--- config.mk ---
export PLATFORM = asap7
export DESIGN_NAME = vend_ctrl
export DESIGN_NICKNAME = d
export VERILOG_FILES = /design/src/rtl/vend_ctrl.sv
export SDC_FILE = /design/constraint.sdc
export NUM_CORES = 1
export LEC_CHECK = 0
export BUFFER_PORTS_ARGS = -buffer_cell BUFx2_ASAP7_75t_R
export CAP_MARGIN = 0
export CELL_PAD_IN_SITES_DETAIL_PLACEMENT = 1
export CELL_PAD_IN_SITES_GLOBAL_PLACEMENT = 2
export CORE_AREA = 3 3 7.1 7.3
export CORNER = WC
export CTS_CLUSTER_SIZE = 14
export DETAILED_ROUTE_END_ITERATION = 8
export DIE_AREA = 0 0 10.1 10.3
export PLACE_DENSITY_LB_ADDON = 0.1
export SLEW_MARGIN = 30
export SYNTH_ARGS = -nofsm -noshare
export SYNTH_HDL_FRONTEND = slang
export SYNTH_SLANG_ARGS = --single-unit
--- constraint.sdc ---
# times in ps, capacitances in fF
create_clock -name clock -period 383 [get_ports clock]
set_clock_uncertainty 20 [all_clocks]
set_input_delay 95.75 -clock clock [delete_from_list [all_inputs] [get_ports clock]]
set_output_delay 95.75 -clock clock [all_outputs]
set_load 0.5 [all_outputs]
--- src/rtl/vend_ctrl.sv ---
// Newspaper vending controller: 15c price, 5c/10c coins, one-clock vend pulse with 5c change code.
// Credit and outputs are held in flops; nothing combinational reaches the outputs from coin.
module vend_ctrl (
  input  logic       clock,
  input  logic       reset,
  input  logic [1:0] coin,
  output logic       newspaper,
  output logic [1:0] res
);

  localparam int unsigned COIN_W = 2;
  localparam int unsigned RES_W  = 2;

  localparam logic [COIN_W-1:0] COIN_5  = COIN_W'(1);
  localparam logic [COIN_W-1:0] COIN_10 = COIN_W'(2);

  localparam logic [RES_W-1:0] RES_NONE = RES_W'(0);
  localparam logic [RES_W-1:0] RES_5C   = RES_W'(1);

  // S_BAD is the unused encoding; it only exists so the recovery path is explicit.
  typedef enum logic [1:0] {
    S0    = 2'd0,
    S5    = 2'd1,
    S10   = 2'd2,
    S_BAD = 2'd3
  } state_t;

  state_t           state;
  state_t           state_nx;
  logic             newspaper_nx;
  logic [RES_W-1:0] res_nx;

  // State and output registers; reset discards credit without any refund.
  always_ff @(posedge clock or negedge reset) begin
    if (!reset) begin
      state     <= S0;
      newspaper <= 1'b0;
      res       <= RES_NONE;
    end else begin
      state     <= state_nx;
      newspaper <= newspaper_nx;
      res       <= res_nx;
    end
  end

  // Next credit and vend decision; coin codes 0 and 3 hold state with no output.
  always_comb begin
    state_nx     = state;
    newspaper_nx = 1'b0;
    res_nx       = RES_NONE;
    unique case (state)
      S0: begin
        if (coin == COIN_5) begin
          state_nx = S5;
        end else if (coin == COIN_10) begin
          state_nx = S10;
        end
      end
      S5: begin
        if (coin == COIN_5) begin
          state_nx = S10;
        end else if (coin == COIN_10) begin
          state_nx     = S0;
          newspaper_nx = 1'b1;
        end
      end
      S10: begin
        if (coin == COIN_5) begin
          state_nx     = S0;
          newspaper_nx = 1'b1;
        end else if (coin == COIN_10) begin
          state_nx     = S0;
          newspaper_nx = 1'b1;
          res_nx       = RES_5C;
        end
      end
      default: begin
        state_nx = S0;
      end
    endcase
  end

endmodule

# Word level (Yosys, flattened, before mapping)
# Index checks and enable logic that the tools add are counted.
# word_totals
regBits	5
latch_bits	0
mem_bits_rw	0
mem_bits_ro	0
elab_cells	22
n_memories	0
# classes
add_sub_neg	0
mul	0
div	0
magnitude_cmp	0
n_eq_ne	5
shift	0
n_mux	13
bitwise	0
n_reduce_logical	1
# ops
op	count
2-to-1 mux 2 bit	5
2-to-1 mux 1 bit	6
case mux 2 bit (3 select lines)	1
== test 2 x 1 -> 1 bit, second input constant	2
== test 2 bit, second input constant	2
!= test 3 bit, second input constant	1
logical NOT 2 bit	1
case mux 1 bit (2 select lines)	1

# Longest topological paths before layout
# Gate-level depths: netlist (run 1).
# logic_depth
depth_word	4
depth_mapped	3
mapped_depth_nobuf	3

# Worst setup path after synthesis (run 1)
# OpenSTA, ideal clock, no wires.
# synth_path
path_kind	register to register
from	register state[0]
to	register state[1]
arrival_time_ps	214.2
setup_slack_ps	114.8
path_stages_with_launch	4
cell_sequence	DFFASRHQNx1 INVx1 AND4x2 OR3x1
# synth_between
elab_chain_cells	2
word_cells_on_any_way	5
classes_between	eq/ne: 3; mux: 1; reduce/logical: 1
# synth_lines
item	line	source
start: declaration	28	state_t state;
start signal: assignment	40	state <= state_nx;
== test 2 bit, or another cell as far along	51	unique case (state)
case mux 2 bit (3 select lines) or != test 3 bit (tied branches)	-	
# Parallel ways exist; a longest one is shown, timed or not.
# A chain may end at the register's enable or synchronous reset.

# Worst setup path after layout (run 1)
# layout_path
from	register res[0]
to	output port res[0]
# layout_lines
item	line	source
start: declaration	8	output logic [1:0] res
start signal: assignment	42	res <= res_nx;
# No word-level cell between the ends.

==> results of run 1 <==
## worst max-delay path, delay by kind of cell, from the launching register on
kind / cells / cell delay [ps]
DFF: 1 / 83
buffers and inverters: 2 / 45
## cells in the mapped netlist
master,number
AND4x1_ASAP7_75t_R,2
INVx1_ASAP7_75t_R,6
TIEHIx1_ASAP7_75t_R,1
OR4x1_ASAP7_75t_R,1
AND4x2_ASAP7_75t_R,2
OR3x1_ASAP7_75t_R,2
TIELOx1_ASAP7_75t_R,1
AND3x1_ASAP7_75t_R,2
DFFASRHQNx1_ASAP7_75t_R,4
BUFx2_ASAP7_75t_R,1
OR2x2_ASAP7_75t_R,1
XNOR2x1_ASAP7_75t_R,1
NAND2x1_ASAP7_75t_R,1
## cells by family after synthesis
group	count (synthesis)
xor gates and xnor gates	1
DFF	4
buffers and inverters	7
and+or+nand+nor	11
other	2
## state kept, by name, summed over array words and instances, names as in the netlist
signal     flops
state          2
newspaper      1
res            1
## stage by stage
step           power (mW)  area [um2]  hold slack [ps]  cells
6_report           0.0307        4.69             19.1     65
5_1_grt            0.0321        4.69             17.2     65
3_3_place_gp       0.0212        4.48             71.8     62
4_1_cts            0.0310        4.69             18.8     65
2_1_floorplan      0.0187        3.31             47.5     28
3_5_place_dp       0.0215        4.48             71.8     62
## layer usage
metal / vias up / global-route usage (%) / wire length (um)
M1: 93 / - / -
M7: - / 0 / 0
M4: 8 / 0.668 / 11
M6: 0 / 0 / 0
M3: 11 / 1.42 / 31
M2: 124 / 1.31 / 22
M5: 0 / 1.37 / 8
## how the worst max path moves through the flow
stage | startpoint | endpoint | slack, ps
5_1_grt | res[0] | res[0] | 82
3_5_place_dp | coin[0] | newspaper | 86
2_1_floorplan | state[0] | state[1] | 115
4_1_cts | res[0] | res[0] | 85
6_report | res[0] | res[0] | 90
3_3_place_gp | coin[0] | newspaper | 88
## area by class of cell
| type | instances | area [um2] |
|---|---|---|
| repair buffers | 5 | 0.365 |
| fillers | 105 | 11.7 |
| tie cells | 5 | 0.219 |
| multi-input cells | 12 | 1.24 |
| clock buffers | 3 | 0.219 |
| flip-flops and latches | 4 | 1.52 |
| well taps | 30 | 0.875 |
| inverters | 6 | 0.262 |
## report_power, final
group          total, mW  internal (mW)  switching [mW]
Combinational    0.00840        0.00446         0.00391
Sequential        0.0129         0.0103         0.00252
Clock            0.00947        0.00611         0.00336
Total             0.0307         0.0209         0.00978
==> key figures, run 1 <==
Placement
  • Final HPWL from detailed placement: 68.4 um
  • Port Buffer Count: 5
  • Pre-CTS WS: 85.8 ps
  • Weighted congestion at the end of routability-driven global placement: 0.435

Cells and area
  • Total Nets Final: 41
  • Area added between synthesis and finish: 47.7%
  • Fraction of final layout cells with drive strength greater than 1: 31.4%
  • Number of diodes: 0
  • End-of-flow core utilization: 28.6%
  • Most common cell after layout, fill and taps aside: BUFx2_ASAP7_75t_R
  • Most frequent cells in the layout: BUFx2_ASAP7_75t_R, INVx1_ASAP7_75t_R, DFFASRHQNx1_ASAP7_75t_R, TIEHIx1_ASAP7_75t_R

CTS
  • CTS max path bufs: 2
  • Clk slew on worst S/H paths: 13 ps
  • CTS tree: built
  • CTS Hold Buffers Added: 0
  • Number of clock sinks seen by CTS: 4
  • Clock Latency Late Sink: 49 ps
  • Post-CTS Repair Setup Buffers: 0
  • Max H-tree Level: 1
  • Number of buffers created by CTS: 3
  • Count of instances resized after the clock tree is built: 0
  • Clock root buffer: BUFx2_ASAP7_75t_R

Critical path
  • Required @ worst endpoint: 267 ps
  • Nature of the critical path startpoint: flip-flop
  • Reg-to-reg startpoint: state[1]
  • Biggest fanout along the worst timing path: 1
  • Crit Path Class: flip-flop to primary output
  • Chain of cells forming the critical path: INVx1, BUFx2
  • Delay of the slowest critical-path stage: 83 ps
  • Number of cells traversed by the worst register-to-register path: 3
  • Element type at the critical path end: primary output
  • Crit path max-delay cell type: DFFASRHQNx1_ASAP7_75t_R
  • Critical path arrival: 178 ps
  • Slack of the worst reg-to-reg path: 99 ps
  • Reg-to-reg critical path endpoint: newspaper

Timing
  • Number of pins with negative max-slew slack in the final report: 0
  • Crit path time final: 293 ps
  • Final setup slack of the worst path: 89.6 ps
  • Peak clock frequency supported by timing: 3410 MHz
  • Worst-Margin Slew: 84.5 ps
  • Number of hold-slack violations in the final timing report: 0
  • Ratio of final minimum period to clock period: 76.6%
  • RSZ-0062 raised after global routing: no
  • Worst-case headroom to the max-slew limit: 73.6%
  • Count of final setup violators: 0
  • Total negative slack for setup checks: 0 ps

Synth
  • Warnings from Yosys: 1
  • Mapped Cells: 25
  • Post-synth top area cell: DFFASRHQNx1_ASAP7_75t_R
  • Sequential-to-total area share from yosys stat: 47.7%
  • Xor and xnor area share after synthesis: 5.50%
  • Avg Inst Size Synth: 0.127 um2
  • Dominant combinational cell family by area after synthesis: simple AND/OR/NAND/NOR gates
  • Post-Syn Area: 3.18 um2
  • Flop and latch count out of synthesis: 4
  • Most area-consuming cells after synthesis: DFFASRHQNx1_ASAP7_75t_R, INVx1_ASAP7_75t_R, AND4x2_ASAP7_75t_R
  • Adder-cell area share of the yosys netlist: 0%
  • Compound-gate portion of the synthesized area: 0%
  • Basic-gate share of the synthesized area counting and, or, nand and nor cells: 33.5%
  • Fraction of synthesized cell area taken by the top area cell type: 47.7%
  • Synth cell types: 13

Route
  • Remaining number of nets flagged by the antenna check after routing: 0
  • Average routed wire per standard cell: 1.14 um
  • Total via count in the routed design: 236
  • Total DRC errors in the routed layout: 0
  • Detailed-route wire length: 74 um
  • Initial DRC Count: 0
  • First-pass iteration count of the detailed router: 1
  • Number of vias per cell: 3.63

Global route
  • Total track usage: 0.935%
  • Global-route wire length before repair: 108 um
  • Total global routing overflow: 0
  • Largest net degree at the start of global routing: 7
  • Via count of the first global-routing pass: 252

Power and ir drop
  • Power per unit of standard cell area: 6550 mW/mm2
  • Max rail drop VDD: 1.28 mV
  • Static leakage: 36.7 nW

Floorplan
  • Y dimension of the die: 10.3 um
  • Starting utilization of the core area: 19.4%
  • Overall die area: 104 um2
  • Number of placement rows: 15
  • X dimension of the die: 10.1 um
  • Core area: 16.4 um2
  • Number of top-level pins: 7

Worst hold path
  • Worst min path class: input port to asynchronous set/reset pin

Status
  • Status: completed

Flow run
  • MaxCap Viol Count: 0
Note: power is estimated with default switching activity, not from simulation.
==> inputs of run 2 (changes only) <==
==> constraint.sdc (replaced) <==
# times in ps, capacitances in fF
create_clock -name clock -period 270 [get_ports clock]
set_clock_uncertainty 20 [all_clocks]
set_input_delay 67.5 -clock clock [delete_from_list [all_inputs] [get_ports clock]]
set_output_delay 67.5 -clock clock [all_outputs]
set_load 0.5 [all_outputs]
==> key figures, run 2 (same netlist as run 1, synthesis figures left out) <==
Cells and area
  • Most flop-heavy register: state
  • Fraction of final layout cells with drive strength greater than 1: 38.5% (+7.0 points)
  • Largest register FFs: 2 (unchanged)
  • Total Nets Final: 45 (+9.8%)
  • Area added between synthesis and finish: 57.8%
  • Most frequent cells in the layout: BUFx2_ASAP7_75t_R, INVx1_ASAP7_75t_R, DFFASRHQNx1_ASAP7_75t_R, TIEHIx1_ASAP7_75t_R
  • Layout Cells excl Fill: 69 (+6.2%)
  • Number of diodes: 0 (unchanged)
  • End-of-flow core utilization: 30.6% (+2.0 points)
  • Most common cell after layout, fill and taps aside: BUFx2_ASAP7_75t_R
  • Largest registers: state x2, newspaper x1, res x1

Critical path
  • Biggest fanout along the worst timing path: 4 (+3)
  • Slack of the worst reg-to-reg path: 0.6 ps (-98 ps)
  • Required @ worst endpoint: 271 ps (+3 ps)
  • Critical path arrival: 270 ps (+92 ps)
  • Crit Path Class: flip-flop to flip-flop
  • Nature of the critical path startpoint: flip-flop
  • Element type at the critical path end: flip-flop

Power and ir drop
  • Power per unit of standard cell area: 9460 mW/mm2 (+45%)
  • Switching fraction of total power: 31.8% (-0.064 points)
  • Total power draw: 0.0475 mW (+54%)
  • Switching component of the power: 0.0151 mW (+54%)
  • Proportion of power drawn by the clock network: 29.4% (-1.4 points)
  • Pint: 0.0323 mW (+55%)
  • Part of the total power dissipated in combinational logic: 35.9% (+8.6 points)
  • Sequential cell fraction of total power: 34.7% (-7.1 points)
  • Static leakage: 42.6 nW (+16%)
  • Max rail drop VDD: 1.73 mV (+35%)

Timing
  • Number of pins with negative max-slew slack in the final report: 0 (unchanged)
  • RSZ-0062 raised after global routing: yes
  • Ratio of final minimum period to clock period: 99.8%
  • Peak clock frequency supported by timing: 3710 MHz
  • Count of final setup violators: 0 (unchanged)
  • Hold Worst Slack: 12.4 ps (-6.69 ps)
  • Number of hold-slack violations in the final timing report: 0 (unchanged)
  • Worst-Margin Slew: 59.6 ps (-24.9 ps)
  • Crit path time final: 269 ps
  • Worst-case headroom to the max-slew limit: 81.4% (+7.8 points)

Status
  • Status: completed

Route
  • Total via count in the routed design: 252 (+6.8%)
  • Remaining number of nets flagged by the antenna check after routing: 0 (unchanged)
  • Initial DRC Count: 1 (+1)
  • Detailed-route wire length: 79 um (+6.8%)
  • Average routed wire per standard cell: 1.14 um (+0.57%)
  • Number of vias per cell: 3.65 (+0.59%)
  • First-pass iteration count of the detailed router: 2 (+1)
  • Total DRC errors in the routed layout: 0 (unchanged)

Placement
  • Final HPWL from detailed placement: 69.5 um (+1.6%)
  • DP Cell Count: 64 (+3.2%)
  • Weighted congestion at the end of routability-driven global placement: 0.437 (+0.41%)
  • Port Buffer Count: 5 (unchanged)

Global route
  • Total global routing overflow: 0 (unchanged)
  • Largest net degree at the start of global routing: 6 (-1)
  • Total track usage: 1.02% (+0.086 points)
  • Via count of the first global-routing pass: 285 (+13%)
  • Global-route wire length before repair: 125 um (+16%)

CTS
  • Number of clock sinks seen by CTS: 4 (unchanged)
  • Clock root buffer: BUFx2_ASAP7_75t_R
  • Clock Latency Late Sink: 50 ps (about the same)
  • CTS tree: built
  • Clk slew on worst S/H paths: 15 ps (+2 ps)
  • Max H-tree Level: 1 (unchanged)
  • Number of buffers created by CTS: 3 (unchanged)
  • CTS max path bufs: 2 (unchanged)

Floorplan
  • Overall die area: 104 um2 (unchanged)
  • Core area: 16.4 um2 (unchanged)
  • Number of top-level pins: 7 (unchanged)
  • X dimension of the die: 10.1 um (unchanged)
  • Number of placement rows: 15 (unchanged)
  • Starting utilization of the core area: 19.4% (unchanged)
  • Y dimension of the die: 10.3 um (unchanged)

Worst hold path
  • Worst min path class: input port to asynchronous set/reset pin

Flow run
  • MaxCap Viol Count: 0 (unchanged)
## run 2: worst paths after layout
check                           startpoint        end  depth (start not counted)
max in group asynchronous            reset  newspaper                          2
worst min-delay path                 reset   state[1]                          2
worst max register to register    state[0]   state[1]                          3
worst min register to register    state[1]     res[0]                          2
min in group clock                 coin[1]     res[0]                          2
worst max-delay path              state[0]   state[1]                          3
## run 2: final cells by class
type                       instances  area (um2)
clock buffer                       3       0.219
fill                             105        11.4
inverter                           6       0.262
multi-input combinational         12        1.24
sequential                         4        1.52
tap                               30       0.875
tie                                5       0.219
timing repair buffer               9       0.685
## run 2: per-stage QoR
stage | setup TNS, ps | area (um2) | setup WS (ps)
after CTS | 0 | 4.99 | 2.67
after global routing | -14.9 | 5.02 | -5.46
after global placement | -2.81 | 4.62 | -2.81
after floorplan | 0 | 3.31 | 1.79
after detailed placement | -3.25 | 4.62 | -3.25
final | 0 | 5.02 | 0.553
## run 2: critical path, cell delays in order (launching register included)
cell                     delay [ps]
DFFASRHQNx1_ASAP7_75t_R         105
INVx1_ASAP7_75t_R                34
AND4x2_ASAP7_75t_R               56
OR3x1_ASAP7_75t_R                24
## run 2: layer usage
layer / wire length [um] / share of wire [%] / GRT usage (%) / vias up
M1: - / - / - / 101
M2: 28 / 35 / 1.71 / 138
M3: 34 / 43 / 1.45 / 11
M4: 8 / 10 / 0.668 / 2
M5: 7 / 8.9 / 1.37 / 0
M6: 0 / 0 / 0 / 0
M7: 0 / 0 / 0 / -
## run 2: power by group through the flow
| stage | Clock [mW] | Combinational [mW] | Sequential (mW) |
|---|---|---|---|
| floorplan | 0 | 0.00887 | 0.0176 |
| CTS | 0.0141 | 0.0169 | 0.0164 |
| global placement | 0 | 0.0156 | 0.0166 |
| detailed placement | 0 | 0.0156 | 0.0168 |
| global route | 0.0148 | 0.0183 | 0.0167 |
| finish | 0.0139 | 0.0170 | 0.0165 |
## run 2: timing repair
| action | in CTS | in global routing |
|---|---|---|
| hold buffers | 1 | 0 |
| gates resized for setup | 0 | 2 |
| endpoints found under the setup margin | 1 | 4 |
| pin swaps | 0 | 0 |
| hold endpoints to repair | 4 | 0 |
| setup buffers | 1 | 0 |
==> inputs of run 3 (changes only) <==
--- a/config.mk
+++ b/config.mk
@@ -5,6 +5,7 @@
 export SDC_FILE = /design/constraint.sdc
 export NUM_CORES = 1
 export LEC_CHECK = 0
+export ABC_AREA = 1
 export BUFFER_PORTS_ARGS = -buffer_cell BUFx2_ASAP7_75t_R
 export CAP_MARGIN = 0
 export CELL_PAD_IN_SITES_DETAIL_PLACEMENT = 1
@@ -15,7 +16,7 @@
 export DETAILED_ROUTE_END_ITERATION = 8
 export DIE_AREA = 0 0 10.1 10.3
 export PLACE_DENSITY_LB_ADDON = 0.1
-export SLEW_MARGIN = 30
+export SLEW_MARGIN = 5
 export SYNTH_ARGS = -nofsm -noshare
 export SYNTH_HDL_FRONTEND = slang
 export SYNTH_SLANG_ARGS = --single-unit
==> key figures, run 3 <==
CTS
  • Number of buffers created by CTS: 3 (unchanged)
  • Number of clock sinks seen by CTS: 4 (unchanged)
  • Clock root buffer: BUFx2_ASAP7_75t_R
  • Max H-tree Level: 1 (unchanged)
  • CTS tree: built
  • Clock Latency Late Sink: 49 ps (about the same)
  • Clk slew on worst S/H paths: 14 ps (about the same)
  • CTS max path bufs: 2 (unchanged)
  • Post-CTS Repair Setup Buffers: 0 (-1)

Critical path
  • Element type at the critical path end: primary output
  • Critical path's top delay family: flip-flops
  • Crit path max-delay cell type: DFFASRHQNx1_ASAP7_75t_R
  • Slack of the worst reg-to-reg path: 12 ps (+12 ps)
  • Delay of the slowest critical-path stage: 83 ps (-23 ps)
  • Reg-to-reg startpoint: state[1]
  • Number of cells traversed by the worst register-to-register path: 3 (unchanged)
  • Critical path arrival: 176 ps (-94 ps)
  • Nature of the critical path startpoint: flip-flop
  • Crit Path Class: flip-flop to primary output
  • Reg-to-reg critical path endpoint: newspaper
  • Chain of cells forming the critical path: INVx1, BUFx3
  • Crit path buffers/inverters: 2 (+1)
  • Biggest fanout along the worst timing path: 1 (-3)
  • Required @ worst endpoint: 183 ps (-88 ps)

Timing
  • Count of final setup violators: 0 (unchanged)
  • Crit path time final: 264 ps (-5.81 ps)
  • Number of pins with negative max-slew slack in the final report: 0 (unchanged)
  • RSZ-0062 raised after global routing: yes
  • Worst-case headroom to the max-slew limit: 81.0% (-0.42 points)
  • Peak clock frequency supported by timing: 3790 MHz (+2.2%)
  • Number of hold-slack violations in the final timing report: 0 (unchanged)
  • Ratio of final minimum period to clock period: 97.6% (-2.2 points)
  • Worst-Margin Slew: 60.9 ps (+1.33 ps)

Global route
  • Total global routing overflow: 0 (unchanged)
  • Total track usage: 0.962% (-0.059 points)
  • Global-route wire length before repair: 112 um (-10%)
  • Largest net degree at the start of global routing: 6 (unchanged)
  • Via count of the first global-routing pass: 263 (-7.7%)

Power and ir drop
  • Switching fraction of total power: 33.1% (+1.3 points)
  • Max rail drop VDD: 2.29 mV (+32%)
  • Part of the total power dissipated in combinational logic: 46.6% (+11 points)
  • Proportion of power drawn by the clock network: 21.7% (-7.7 points)
  • Static leakage: 46.5 nW (+9.1%)
  • Sequential cell fraction of total power: 31.7% (-3.0 points)
  • Switching component of the power: 0.0208 mW (+38%)
  • Total power draw: 0.0628 mW (+32%)
  • Power per unit of standard cell area: 11600 mW/mm2 (+22%)
  • Pint: 0.0420 mW (+30%)

Cells and area
  • Area added between synthesis and finish: 45.7%
  • Total Nets Final: 46 (+2.2%)
  • Number of diodes: 0 (unchanged)
  • Fraction of final layout cells with drive strength greater than 1: 45.0% (+6.5 points)
  • Layout Cells excl Fill: 70 (+1.4%)
  • End-of-flow core utilization: 33.2% (+2.6 points)
  • Final-layout fill cell count: 107 (+1.9%)
  • Most frequent cells in the layout: BUFx2_ASAP7_75t_R, NOR2x1_ASAP7_75t_R, AND2x2_ASAP7_75t_R, DFFASRHQNx1_ASAP7_75t_R, TIEHIx1_ASAP7_75t_R
  • Most common cell after layout, fill and taps aside: BUFx2_ASAP7_75t_R
  • Largest register FFs: 2 (unchanged)
  • Largest registers: state x2, newspaper x1, res x1
  • Most flop-heavy register: state

Placement
  • Port Buffer Count: 5 (unchanged)
  • Final HPWL from detailed placement: 63.1 um (-9.2%)
  • DP Cell Count: 66 (+3.1%)
  • Weighted congestion at the end of routability-driven global placement: 0.450 (+3.0%)

Route
  • First-pass iteration count of the detailed router: 2 (unchanged)
  • Total DRC errors in the routed layout: 0 (unchanged)
  • Initial DRC Count: 4 (+3)
  • Total via count in the routed design: 225 (-11%)
  • Detailed-route wire length: 68 um (-14%)
  • Remaining number of nets flagged by the antenna check after routing: 0 (unchanged)
  • Number of vias per cell: 3.21 (-12%)
  • Average routed wire per standard cell: 0.971 um (-15%)

Synth
  • Flop and latch count out of synthesis: 4 (unchanged)
  • Post-synth top area cell: DFFASRHQNx1_ASAP7_75t_R
  • Share of async-settable or async-resettable flops after synthesis: 100% (unchanged)
  • Avg Inst Size Synth: 0.133 um2 (+4.9%)
  • Warnings from Yosys: 1 (unchanged)
  • Most frequent cell after synthesis: NOR2x1_ASAP7_75t_R
  • Synth cell types: 14 (+1)
  • Commonest cells in the netlist: NOR2x1_ASAP7_75t_R, AND2x2_ASAP7_75t_R, DFFASRHQNx1_ASAP7_75t_R
  • Top_reg_cell synth: DFFASRHQNx1_ASAP7_75t_R
  • Post-Syn Area: 3.73 um2 (+17%)
  • Mapped Cells: 28 (+12%)
  • Sequential-to-total area share from yosys stat: 40.6% (-7.1 points)
  • Fraction of synthesized cell area taken by the top area cell type: 40.6% (-7.1 points)
  • Most area-consuming cells after synthesis: DFFASRHQNx1_ASAP7_75t_R, NOR2x1_ASAP7_75t_R, AND2x2_ASAP7_75t_R

Floorplan
  • Y dimension of the die: 10.3 um (unchanged)
  • Starting utilization of the core area: 22.8% (+3.4 points)
  • Number of top-level pins: 7 (unchanged)
  • X dimension of the die: 10.1 um (unchanged)
  • Overall die area: 104 um2 (unchanged)
  • Number of placement rows: 15 (unchanged)
  • Core area: 16.4 um2 (unchanged)

Worst hold path
  • Worst min path class: input port to asynchronous set/reset pin

Status
  • Status: completed

Flow run
  • MaxCap Viol Count: 0 (unchanged)
[run 3: changes by cell type after synthesis, sizes merged, moves of 2 or more]
| cell | change |
|---|---|
| AND2 | +5 |
| OR3 | -2 |
| NAND2 | +2 |
| AND4 | -4 |
| NOR2 | +5 |
| INV | -2 |
| AND3 | -2 |
| XOR2 | +2 |
[run 3: metrics by stage]
stage | TNS (ps) | instance area (um2) | hold WS [ps] | setup slack [ps]
finish | 0 | 5.44 | 12.7 | 6.36
global route | -4.28 | 5.44 | 12.8 | -3.06
CTS | 0 | 5.41 | 12.8 | 2.68
detailed placement | 0 | 5.12 | 43.6 | 0.127
global placement | 0 | 5.12 | 43.5 | 0.313
floorplan | 0 | 3.86 | 19.3 | 18.6
[run 3: how the worst max path moves through the flow]
| stage | endpoint | from | cells after the start |
|---|---|---|---|
| floorplan | state[1] | state[0] | 4 |
| global placement | state[0] | coin[1] | 5 |
| detailed placement | state[0] | coin[1] | 5 |
| CTS | res[0] | res[0] | 2 |
| global route | newspaper | newspaper | 2 |
| finish | newspaper | newspaper | 2 |
[run 3: power groups by stage]
stage          registers, mW  clock network [mW]  logic [mW]
6_report              0.0199              0.0136      0.0293
5_1_grt               0.0202              0.0146      0.0315
4_1_cts               0.0200              0.0138      0.0293
3_5_place_dp          0.0202                   0      0.0289
3_3_place_gp          0.0200                   0      0.0290
2_1_floorplan         0.0207                   0      0.0215
[run 3: worst reg2reg max path, stage delays in order (launching register included)]
cell	delay, ps
DFFASRHQNx1_ASAP7_75t_R	89
INVx1_ASAP7_75t_R	42
AND2x2_ASAP7_75t_R	43
AO22x2_ASAP7_75t_R	32
[run 3: kinds of logic (layout without fill, tap and decap cells)]
kind of cell	after synthesis	after routing	share of synthesized area, %
compound gates	2	2	7.03
xor+xnor	2	2	9.38
buf+inv	5	14	7.03
flops	4	4	40.6
other cells	2	5	2.34
simple gates	13	13	33.6
[run 3: cell type report]
| type | count | area, um2 | share of cell area, % |
|---|---|---|---|
| timing repair buffer | 7 | 0.554 | 10.2 |
| multi-input combinational | 17 | 1.87 | 34.3 |
| sequential | 4 | 1.52 | 27.9 |
| inverter | 4 | 0.190 | 3.49 |
| tap | 30 | 0.875 | 16.1 |
| clock buffer | 3 | 0.219 | 4.02 |
| tie | 5 | 0.219 | 4.02 |
[run 3: layer usage]
metal  wire length (um)  share of wire, %  track usage (%)
M7                    0                 0                0
M6                    0                 0                0
M5                   10                15             1.22
M4                   10                15            0.786
M3                   26                38             1.25
M2                   20                29             1.68
[run 3: what timing repair did]
action                                 4_1_cts  5_1_grt
resized for setup                            0        2
setup endpoints to repair                    0        2
endpoints found under the hold margin        4        0
hold buffers                                 1        0
